$ cat src/rtl/ctrl_pkg.sv
// ctrl_pkg: shared constants for the multicycle RV32I control path.
//   - FSM state encodings (4-bit, also exported on dbg_state)
//   - RV32I major opcodes
//   - ALU funct codes: {jalr_mask[9], alt[8], 5'b0, funct3[2:0]}
//   - operand / immediate / writeback / PC / address select codes
//   - ctrl_t: the bundle of control outputs decoded per state
//   - branch_taken(): map funct3 + ALU zero flag to a branch decision
package ctrl_pkg;

    localparam logic [3:0] S_FETCH    = 4'd0;
    localparam logic [3:0] S_DECODE   = 4'd1;
    localparam logic [3:0] S_EXEC_R   = 4'd2;
    localparam logic [3:0] S_EXEC_I   = 4'd3;
    localparam logic [3:0] S_ALU_WB   = 4'd4;
    localparam logic [3:0] S_MEM_ADDR = 4'd5;
    localparam logic [3:0] S_MEM_RD   = 4'd6;
    localparam logic [3:0] S_MEM_WR   = 4'd7;
    localparam logic [3:0] S_MEM_WB   = 4'd8;
    localparam logic [3:0] S_BRANCH   = 4'd9;
    localparam logic [3:0] S_JAL      = 4'd10;
    localparam logic [3:0] S_JALR     = 4'd11;
    localparam logic [3:0] S_ILLEGAL  = 4'd12;

    localparam logic [6:0] OP_R      = 7'b0110011;
    localparam logic [6:0] OP_IMM    = 7'b0010011;
    localparam logic [6:0] OP_LOAD   = 7'b0000011;
    localparam logic [6:0] OP_STORE  = 7'b0100011;
    localparam logic [6:0] OP_BRANCH = 7'b1100011;
    localparam logic [6:0] OP_JAL    = 7'b1101111;
    localparam logic [6:0] OP_JALR   = 7'b1100111;
    localparam logic [6:0] OP_LUI    = 7'b0110111;
    localparam logic [6:0] OP_AUIPC  = 7'b0010111;

    localparam logic [9:0] F_ADD  = 10'h000;
    localparam logic [9:0] F_SUB  = 10'h100;
    localparam logic [9:0] F_SLL  = 10'h001;
    localparam logic [9:0] F_SLT  = 10'h002;
    localparam logic [9:0] F_SLTU = 10'h003;
    localparam logic [9:0] F_XOR  = 10'h004;
    localparam logic [9:0] F_SRL  = 10'h005;
    localparam logic [9:0] F_SRA  = 10'h105;
    localparam logic [9:0] F_OR   = 10'h006;
    localparam logic [9:0] F_AND  = 10'h007;
    localparam logic [9:0] F_ADDJ = 10'h200;

    localparam logic [1:0] SRC_A_RS1    = 2'd0;
    localparam logic [1:0] SRC_A_PC     = 2'd1;
    localparam logic [1:0] SRC_A_OLD_PC = 2'd2;
    localparam logic [1:0] SRC_A_ZERO   = 2'd3;

    localparam logic [1:0] SRC_B_RS2  = 2'd0;
    localparam logic [1:0] SRC_B_IMM  = 2'd1;
    localparam logic [1:0] SRC_B_FOUR = 2'd2;

    localparam logic [2:0] IMM_I = 3'd0;
    localparam logic [2:0] IMM_S = 3'd1;
    localparam logic [2:0] IMM_B = 3'd2;
    localparam logic [2:0] IMM_U = 3'd3;
    localparam logic [2:0] IMM_J = 3'd4;

    localparam logic [1:0] WB_ALUOUT = 2'd0;
    localparam logic [1:0] WB_MDR    = 2'd1;
    localparam logic [1:0] WB_PC     = 2'd2;

    localparam logic PC_SRC_ALU    = 1'b0;
    localparam logic PC_SRC_ALUOUT = 1'b1;

    localparam logic ADR_PC     = 1'b0;
    localparam logic ADR_ALUOUT = 1'b1;

    typedef struct packed {
        logic [9:0] alu_funct;
        logic [1:0] src_a_sel;
        logic [1:0] src_b_sel;
        logic [2:0] imm_sel;
        logic       pc_src_sel;
        logic       pc_we;
        logic       ir_we;
        logic       reg_we;
        logic [1:0] wb_sel;
        logic       mem_req;
        logic       mem_we;
        logic       adr_sel;
        logic       illegal;
    } ctrl_t;

    // BEQ/BGE/BGEU branch when the compare result is zero, BNE/BLT/BLTU when
    // it is non-zero; funct3[0]^funct3[2] selects the inverted sense.
    function automatic logic branch_taken(input logic [2:0] funct3, input logic zero);
        return zero ^ funct3[0] ^ funct3[2];
    endfunction

endpackage

$ cat src/rtl/alu_funct_dec.sv
// alu_funct_dec: combinational ALU function decoder.
//   opcode  in  7   instruction opcode
//   funct3  in  3   instruction funct3
//   funct7  in  7   instruction funct7 (imm[11:5] for OP-IMM)
//   funct   out 10  ALU funct code {jalr_mask, alt, 5'b0, funct3}
//   legal   out 1   encoding is supported for this opcode
module alu_funct_dec
    import ctrl_pkg::*;
(
    input  logic [6:0] opcode,
    input  logic [2:0] funct3,
    input  logic [6:0] funct7,
    output logic [9:0] funct,
    output logic       legal
);

    always_comb begin
        funct = F_ADD;
        legal = 1'b1;
        case (opcode)
            OP_R: begin
                funct = {1'b0, funct7[5], 5'b0, funct3};
                if (funct7 != 7'h00 && funct7 != 7'h20)
                    legal = 1'b0;
                else if (funct7 == 7'h20 && funct3 != 3'b000 && funct3 != 3'b101)
                    legal = 1'b0;
            end
            OP_IMM: begin
                // Only shifts carry a funct7; for the rest those bits are
                // immediate, so the alt bit is forced off and never checked.
                if (funct3 == 3'b101) begin
                    funct = {1'b0, funct7[5], 5'b0, funct3};
                    legal = (funct7 == 7'h00) || (funct7 == 7'h20);
                end else begin
                    funct = {2'b00, 5'b0, funct3};
                    if (funct3 == 3'b001)
                        legal = (funct7 == 7'h00);
                end
            end
            OP_BRANCH: begin
                case (funct3)
                    3'b000, 3'b001: funct = F_SUB;
                    3'b100, 3'b101: funct = F_SLT;
                    3'b110, 3'b111: funct = F_SLTU;
                    default:        legal = 1'b0;
                endcase
            end
            OP_JALR: funct = F_ADDJ;
            OP_LOAD, OP_STORE, OP_JAL, OP_LUI, OP_AUIPC: funct = F_ADD;
            default: legal = 1'b0;
        endcase
    end

endmodule

$ cat src/rtl/multicycle_ctrl.sv
// multicycle_ctrl: multi-cycle RV32I control FSM driving the datapath
// (ALU funct, operand selects, PC/IR/regfile/memory strobes).
//   clk, resetn          core clock / async active-low reset
//   instr[31:0]          IR contents (valid from DECODE onward)
//   mem_ready            memory accepts/completes the current request
//   alu_zero             ALU zero flag (branch decision only)
//   alu_funct            ALU op code
//   src_a_sel/src_b_sel  ALU operand selects
//   imm_sel              immediate format select
//   pc_src_sel, pc_we    PC source / write
//   ir_we                IR + OLD_PC write
//   reg_we, wb_sel       regfile write / writeback source
//   mem_req, mem_we, adr_sel  memory request / write / address source
//   illegal              unsupported encoding seen
//   dbg_state            current FSM state when DBG_STATE=1, else 0
// Build option: CTRL_ILLEGAL_TRAP_EN makes ILLEGAL a sticky trap state left
// only through reset; otherwise ILLEGAL is a one-cycle NOP back to FETCH.
module multicycle_ctrl
    import ctrl_pkg::*;
#(
    parameter int FUNCT_W   = 10,
    parameter int DBG_STATE = 0
) (
    input  logic               clk,
    input  logic               resetn,
    input  logic [31:0]        instr,
    input  logic               mem_ready,
    input  logic               alu_zero,
    output logic [FUNCT_W-1:0] alu_funct,
    output logic [1:0]         src_a_sel,
    output logic [1:0]         src_b_sel,
    output logic [2:0]         imm_sel,
    output logic               pc_src_sel,
    output logic               pc_we,
    output logic               ir_we,
    output logic               reg_we,
    output logic [1:0]         wb_sel,
    output logic               mem_req,
    output logic               mem_we,
    output logic               adr_sel,
    output logic               illegal,
    output logic [3:0]         dbg_state
);

    logic [3:0] state, state_nxt;
    ctrl_t      ctl;
    logic [9:0] dec_funct;
    logic       dec_legal;

    logic [6:0] opcode;
    logic [2:0] funct3;
    logic [6:0] funct7;
    logic       unused_instr;

    assign opcode = instr[6:0];
    assign funct3 = instr[14:12];
    assign funct7 = instr[31:25];
    // Register / immediate fields belong to the datapath.
    assign unused_instr = ^{instr[24:15], instr[11:7]};

    alu_funct_dec u_dec (
        .opcode (opcode),
        .funct3 (funct3),
        .funct7 (funct7),
        .funct  (dec_funct),
        .legal  (dec_legal)
    );

    always_ff @(posedge clk or negedge resetn) begin
        if (!resetn) state <= S_FETCH;
        else         state <= state_nxt;
    end

    always_comb begin
        ctl       = '0;
        state_nxt = state;
        case (state)
            S_FETCH: begin
                // ALU forms PC+4 while the instruction is fetched; PC and IR
                // latch together on the completing cycle.
                ctl.mem_req   = 1'b1;
                ctl.adr_sel   = ADR_PC;
                ctl.src_a_sel = SRC_A_PC;
                ctl.src_b_sel = SRC_B_FOUR;
                ctl.alu_funct = F_ADD;
                if (mem_ready) begin
                    ctl.ir_we      = 1'b1;
                    ctl.pc_we      = 1'b1;
                    ctl.pc_src_sel = PC_SRC_ALU;
                    state_nxt      = S_DECODE;
                end
            end
            S_DECODE: begin
                // Speculative OLD_PC+imm lands in ALUOut as the branch/JAL target.
                ctl.src_a_sel = SRC_A_OLD_PC;
                ctl.src_b_sel = SRC_B_IMM;
                ctl.imm_sel   = (opcode == OP_JAL) ? IMM_J : IMM_B;
                ctl.alu_funct = F_ADD;
                case (opcode)
                    OP_R:              state_nxt = S_EXEC_R;
                    OP_IMM:            state_nxt = S_EXEC_I;
                    OP_LOAD, OP_STORE: state_nxt = S_MEM_ADDR;
                    OP_BRANCH:         state_nxt = S_BRANCH;
                    OP_JAL:            state_nxt = S_JAL;
                    OP_JALR:           state_nxt = S_JALR;
                    OP_LUI: begin
                        ctl.src_a_sel = SRC_A_ZERO;
                        ctl.imm_sel   = IMM_U;
                        state_nxt     = S_ALU_WB;
                    end
                    OP_AUIPC: begin
                        ctl.imm_sel = IMM_U;
                        state_nxt   = S_ALU_WB;
                    end
                    default:           state_nxt = S_ILLEGAL;
                endcase
            end
            S_EXEC_R: begin
                ctl.src_a_sel = SRC_A_RS1;
                ctl.src_b_sel = SRC_B_RS2;
                ctl.alu_funct = dec_funct;
                state_nxt     = dec_legal ? S_ALU_WB : S_ILLEGAL;
            end
            S_EXEC_I: begin
                ctl.src_a_sel = SRC_A_RS1;
                ctl.src_b_sel = SRC_B_IMM;
                ctl.imm_sel   = IMM_I;
                ctl.alu_funct = dec_funct;
                state_nxt     = dec_legal ? S_ALU_WB : S_ILLEGAL;
            end
            S_ALU_WB: begin
                ctl.reg_we = 1'b1;
                ctl.wb_sel = WB_ALUOUT;
                state_nxt  = S_FETCH;
            end
            S_MEM_ADDR: begin
                ctl.src_a_sel = SRC_A_RS1;
                ctl.src_b_sel = SRC_B_IMM;
                ctl.imm_sel   = (opcode == OP_STORE) ? IMM_S : IMM_I;
                ctl.alu_funct = F_ADD;
                state_nxt     = (opcode == OP_STORE) ? S_MEM_WR : S_MEM_RD;
            end
            S_MEM_RD: begin
                ctl.mem_req = 1'b1;
                ctl.adr_sel = ADR_ALUOUT;
                if (mem_ready) state_nxt = S_MEM_WB;
            end
            S_MEM_WR: begin
                ctl.mem_req = 1'b1;
                ctl.mem_we  = 1'b1;
                ctl.adr_sel = ADR_ALUOUT;
                if (mem_ready) state_nxt = S_FETCH;
            end
            S_MEM_WB: begin
                ctl.reg_we = 1'b1;
                ctl.wb_sel = WB_MDR;
                state_nxt  = S_FETCH;
            end
            S_BRANCH: begin
                // Target already sits in ALUOut; the ALU only compares here.
                ctl.src_a_sel  = SRC_A_RS1;
                ctl.src_b_sel  = SRC_B_RS2;
                ctl.alu_funct  = dec_funct;
                ctl.pc_src_sel = PC_SRC_ALUOUT;
                if (dec_legal) begin
                    ctl.pc_we = branch_taken(funct3, alu_zero);
                    state_nxt = S_FETCH;
                end else begin
                    state_nxt = S_ILLEGAL;
                end
            end
            S_JAL: begin
                // Link value is the already-incremented PC.
                ctl.pc_we      = 1'b1;
                ctl.pc_src_sel = PC_SRC_ALUOUT;
                ctl.reg_we     = 1'b1;
                ctl.wb_sel     = WB_PC;
                state_nxt      = S_FETCH;
            end
            S_JALR: begin
                // ADDJ clears bit 0 of rs1+imm; the sum goes straight to PC.
                ctl.src_a_sel  = SRC_A_RS1;
                ctl.src_b_sel  = SRC_B_IMM;
                ctl.imm_sel    = IMM_I;
                ctl.alu_funct  = F_ADDJ;
                ctl.pc_we      = 1'b1;
                ctl.pc_src_sel = PC_SRC_ALU;
                ctl.reg_we     = 1'b1;
                ctl.wb_sel     = WB_PC;
                state_nxt      = S_FETCH;
            end
            S_ILLEGAL: begin
                ctl.illegal = 1'b1;
`ifdef CTRL_ILLEGAL_TRAP_EN
                state_nxt = S_ILLEGAL;
`else
                state_nxt = S_FETCH;
`endif
            end
            default: state_nxt = S_FETCH;
        endcase
    end

    // Outputs are forced low combinationally while reset is asserted so an
    // in-flight memory request drops immediately, not at the next edge.
    assign alu_funct  = resetn ? FUNCT_W'(ctl.alu_funct) : '0;
    assign src_a_sel  = resetn ? ctl.src_a_sel  : 2'd0;
    assign src_b_sel  = resetn ? ctl.src_b_sel  : 2'd0;
    assign imm_sel    = resetn ? ctl.imm_sel    : 3'd0;
    assign pc_src_sel = resetn & ctl.pc_src_sel;
    assign pc_we      = resetn & ctl.pc_we;
    assign ir_we      = resetn & ctl.ir_we;
    assign reg_we     = resetn & ctl.reg_we;
    assign wb_sel     = resetn ? ctl.wb_sel     : 2'd0;
    assign mem_req    = resetn & ctl.mem_req;
    assign mem_we     = resetn & ctl.mem_we;
    assign adr_sel    = resetn & ctl.adr_sel;
    assign illegal    = resetn & ctl.illegal;

    generate
        if (DBG_STATE != 0) begin : g_dbg
            assign dbg_state = state;
        end else begin : g_nodbg
            assign dbg_state = 4'd0;
        end
    endgenerate

endmodule
$ cat config.mk
export PLATFORM = asap7
export DESIGN_NAME = multicycle_ctrl
export DESIGN_NICKNAME = d
export VERILOG_FILES = /design/src/rtl/ctrl_pkg.sv /design/src/rtl/alu_funct_dec.sv /design/src/rtl/multicycle_ctrl.sv
export SDC_FILE = /design/constraint.sdc
export NUM_CORES = 1
export LEC_CHECK = 0
export ABC_AREA = 1
export BUFFER_PORTS_ARGS = -buffer_cell BUFx2_ASAP7_75t_R
export CAP_MARGIN = 5
export CELL_PAD_IN_SITES_DETAIL_PLACEMENT = 0
export CELL_PAD_IN_SITES_GLOBAL_PLACEMENT = 1
export CORE_MARGIN = 1
export CORE_UTILIZATION = 33
export CORNER = TC
export CTS_BUF_LIST = BUFx4_ASAP7_75t_R BUFx8_ASAP7_75t_R
export DETAILED_ROUTE_END_ITERATION = 12
export PLACE_DENSITY = 0.94
export SLEW_MARGIN = 5
export SYNTH_ARGS = -nofsm -noshare
export SYNTH_HDL_FRONTEND = slang
export SYNTH_SLANG_ARGS = --single-unit
$ cat constraint.sdc
# times in ps, capacitances in fF
create_clock -name clk -period 360 [get_ports clk]
set_input_delay 72 -clock clk [delete_from_list [all_inputs] [get_ports clk]]
set_output_delay 72 -clock clk [all_outputs]
set_load 0.5 [all_outputs]
==> impl_metrics.toml <==
[run_status]
status = "finished clean"

[final_layout]
n_antenna_cell = 0
largest_reg_flops = 4
regMostFlops = "state"
area_growth_pct = 33.27
nets = 233
layout-drive-gt1-share_pct = 44.62
largest_registers = "state (4)"
fillCellCount = 246
instances_no_fill = 243
final_util_pct = 46.44

[critical_path]
worstSetupPathType = "reg -> out"
r2r_end = "state[1]$_DFFE_PN0P_"
crit_chain = "NAND2x1 > INVx2 > AO22x1 > AND2x2 > AO32x1 > BUFx2"
rr_worst_depth = 6
timing.rr.start = "state[2]$_DFFE_PN0P_"
slowest_delay_ps = 72
critPathArrivalTime_ps = 276
cp_max_fo = 4
crit_slowest_cell = "DFFASRHQNx1"
end_kind = "output port"
crit_required_ps = 288
start_kind = "flip-flop"
rrSetupSlack_ps = 118

[clock_network]
htree_levels = 1
cts_sinks = 4
cts_tree = "done"
clk_latency_ps = 44
clkTransAtPathRegs_ps = 10
clock_tree.root_cell = "BUFx4"
numCtsBuffers = 3
cts_buffer_depth = 2

[sta]
fin_setup_tns_ps = 0
clock_skew_ps = 0.8660
worst_slew_pin_slew_ps = 63.05
fmax_ghz = 2.871
hold_violations = 0
max_slew_margin_pct = 80.30
setup_violations = 0
finalMaxSlewViolations = 0
fin_crit_sh_pct = 96.75
rsz0062_at_grt = "false"
period_minus_slack_ps = 348.3

[power_and_ir_drop]
p_leak_uw = 0.01720
swShare_pct = 46.21
clkPwrFrac_pct = 11.1
power_frac_comb_pct = 74.0
internal-power_uw = 96.89
seqPwrFrac_pct = 14.9
p_sw_uw = 83.25
irDropWorstVdd_mv = 1.641
powerDensity_mw_per_mm2 = 8941

[routing]
drc_errors = 0
wl_per_cell_um = 1.358
vias_per_cell = 5.465
dr.pass1.iters = 3
routed-via-count = 1328
antenna_left = 0
routed_wl_um = 330
drt-initial-drc-count = 5

[logic_synthesis]
synthArstFlopShare_pct = 100.0
synth-seq-cells = 4
synth_most_common_cell = "NOR2x1"
synthesis.area_um2 = 15.12
yosysTopAreaCell = "NOR2x1"
yosysWarnings = 1
synthCells = 144
yosysSeqAreaShare_pct = 10.03
synth_common_cells = "21 x NOR2x1, 11 x BUFx2, 11 x NAND2x1"
synth_ff_type = "DFFASRHQNx1"
synth_top_cells_by_area = "NOR2x1 12%, DFFASRHQNx1 10%, AOI21x1 7.7%"
ys_types = 34
syn_area_per_cell_um2 = 0.1050
synth_top_area_share_pct = 12.15

[die]
die_h_um = 8.768
initial_utilization_pct = 34.84
io_pins = 67
fp.coreArea_um2 = 43.39
row_count = 24
die_x_um = 8.768
die_area_um2 = 76.88

[place]
dp_hpwl_um = 292.7
numPlacedInstances = 235
port_buffers = 42
gp_congestion = 0.4846

[hold_path]
hold_class = "in -> async"

[job]
maxCapViolCount = 0

[global_routing]
grt.overflow.total = 0
grt_pass1_wl_um = 564
grt_pass1_vias = 1313
grt_max_degree = 14
grt_use_total_pct = 5.690
## critical path, delay by kind of cell (launching register included)
family                 cells  cell delay, ps
flip-flops                 1              72
AO/OA/AOI/OAI              2              67
AND/OR/NAND/NOR            2              56
buffers and inverters      2              37
## kinds of logic (layout without fill, tap and decap cells)
kind of cell	after synthesis	in the layout	synth area share (%)
other cells	2	13	0.5786
flops	4	4	10.03
xor+xnor	1	1	1.157
simple gates	71	71	48.79
compound gates	35	35	26.33
buf+inv	31	71	13.11
## cell type report
type	instances	area [um^2]	share of cell area (%)
tap	48	1.400	6.946
clock buffer	3	0.3062	1.520
inverter	19	1.094	5.427
sequential	4	1.516	7.525
multi-input combinational	107	11.53	57.24
timing repair buffer	49	3.732	18.52
tie	13	0.5686	2.822
## power by group through the flow
stage               Sequential [uW]  Clock, uW  Combinational [uW]
CTS                            27.1       20.2                 127
finish                         26.9       19.9                 133
detailed placement             29.2          0                 122
global route                   27.5       21.2                 141
global placement               29.1          0                 121
floorplan                      28.6          0                98.8
## per-layer routing
layer / GRT usage (%) / wire length (um) / vias to the layer above
M1: - / - / 558
M6: 0 / 0 / 0
M7: 0 / 0 / -
M2: 11.43 / 117 / 663
M4: 2.306 / 40 / 23
M3: 11.01 / 154 / 84
M5: 3.086 / 19 / 0
## cell usage in the layout (no fill, tap or decap), drive strengths merged, types with 5 or more instances in the layout
cell type and instances:
AND2 9, AND3 10, AO21 8, AOI21 10, BUF 52, INV 19, NAND2 14, NAND3 5
NOR2 24, OA21 5, TIELO 9
## how the worst max path moves through the flow
stage | start | end | slack [ps] | depth (start not counted)
detailed placement | instr[5] | alu_funct[0] | 30 | 7
global placement | instr[5] | alu_funct[8] | 30 | 7
global route | state[3]$_DFFE_PN0P_ | alu_funct[1] | 3 | 7
CTS | state[2]$_DFFE_PN0P_ | alu_funct[9] | 3 | 6
floorplan | instr[14] | pc_we | 79 | 7
finish | state[2]$_DFFE_PN0P_ | alu_funct[9] | 12 | 6
## metrics by stage
step                area (um^2)  hold WS (ps)  setup slack [ps]  power [uW]
floorplan                 15.60         50.84             78.57       127.4
global placement          19.35         90.10             30.19       150.6
detailed placement        19.35         90.00             29.73       151.2
CTS                       19.89         43.46             3.154       174.8
global route              20.15         44.28             2.725       190.1
finish                    20.15         43.88             11.69       180.1
## repair_timing
| item | 4_1_cts | 5_1_grt |
|---|---|---|
| setup endpoints to repair | 1 | 4 |
| cloned | 0 | 0 |
| hold buffers | 0 | 0 |
| setup buffers | 2 | 3 |
| resized for setup | 0 | 0 |
Power figures use the tool's default switching activity.
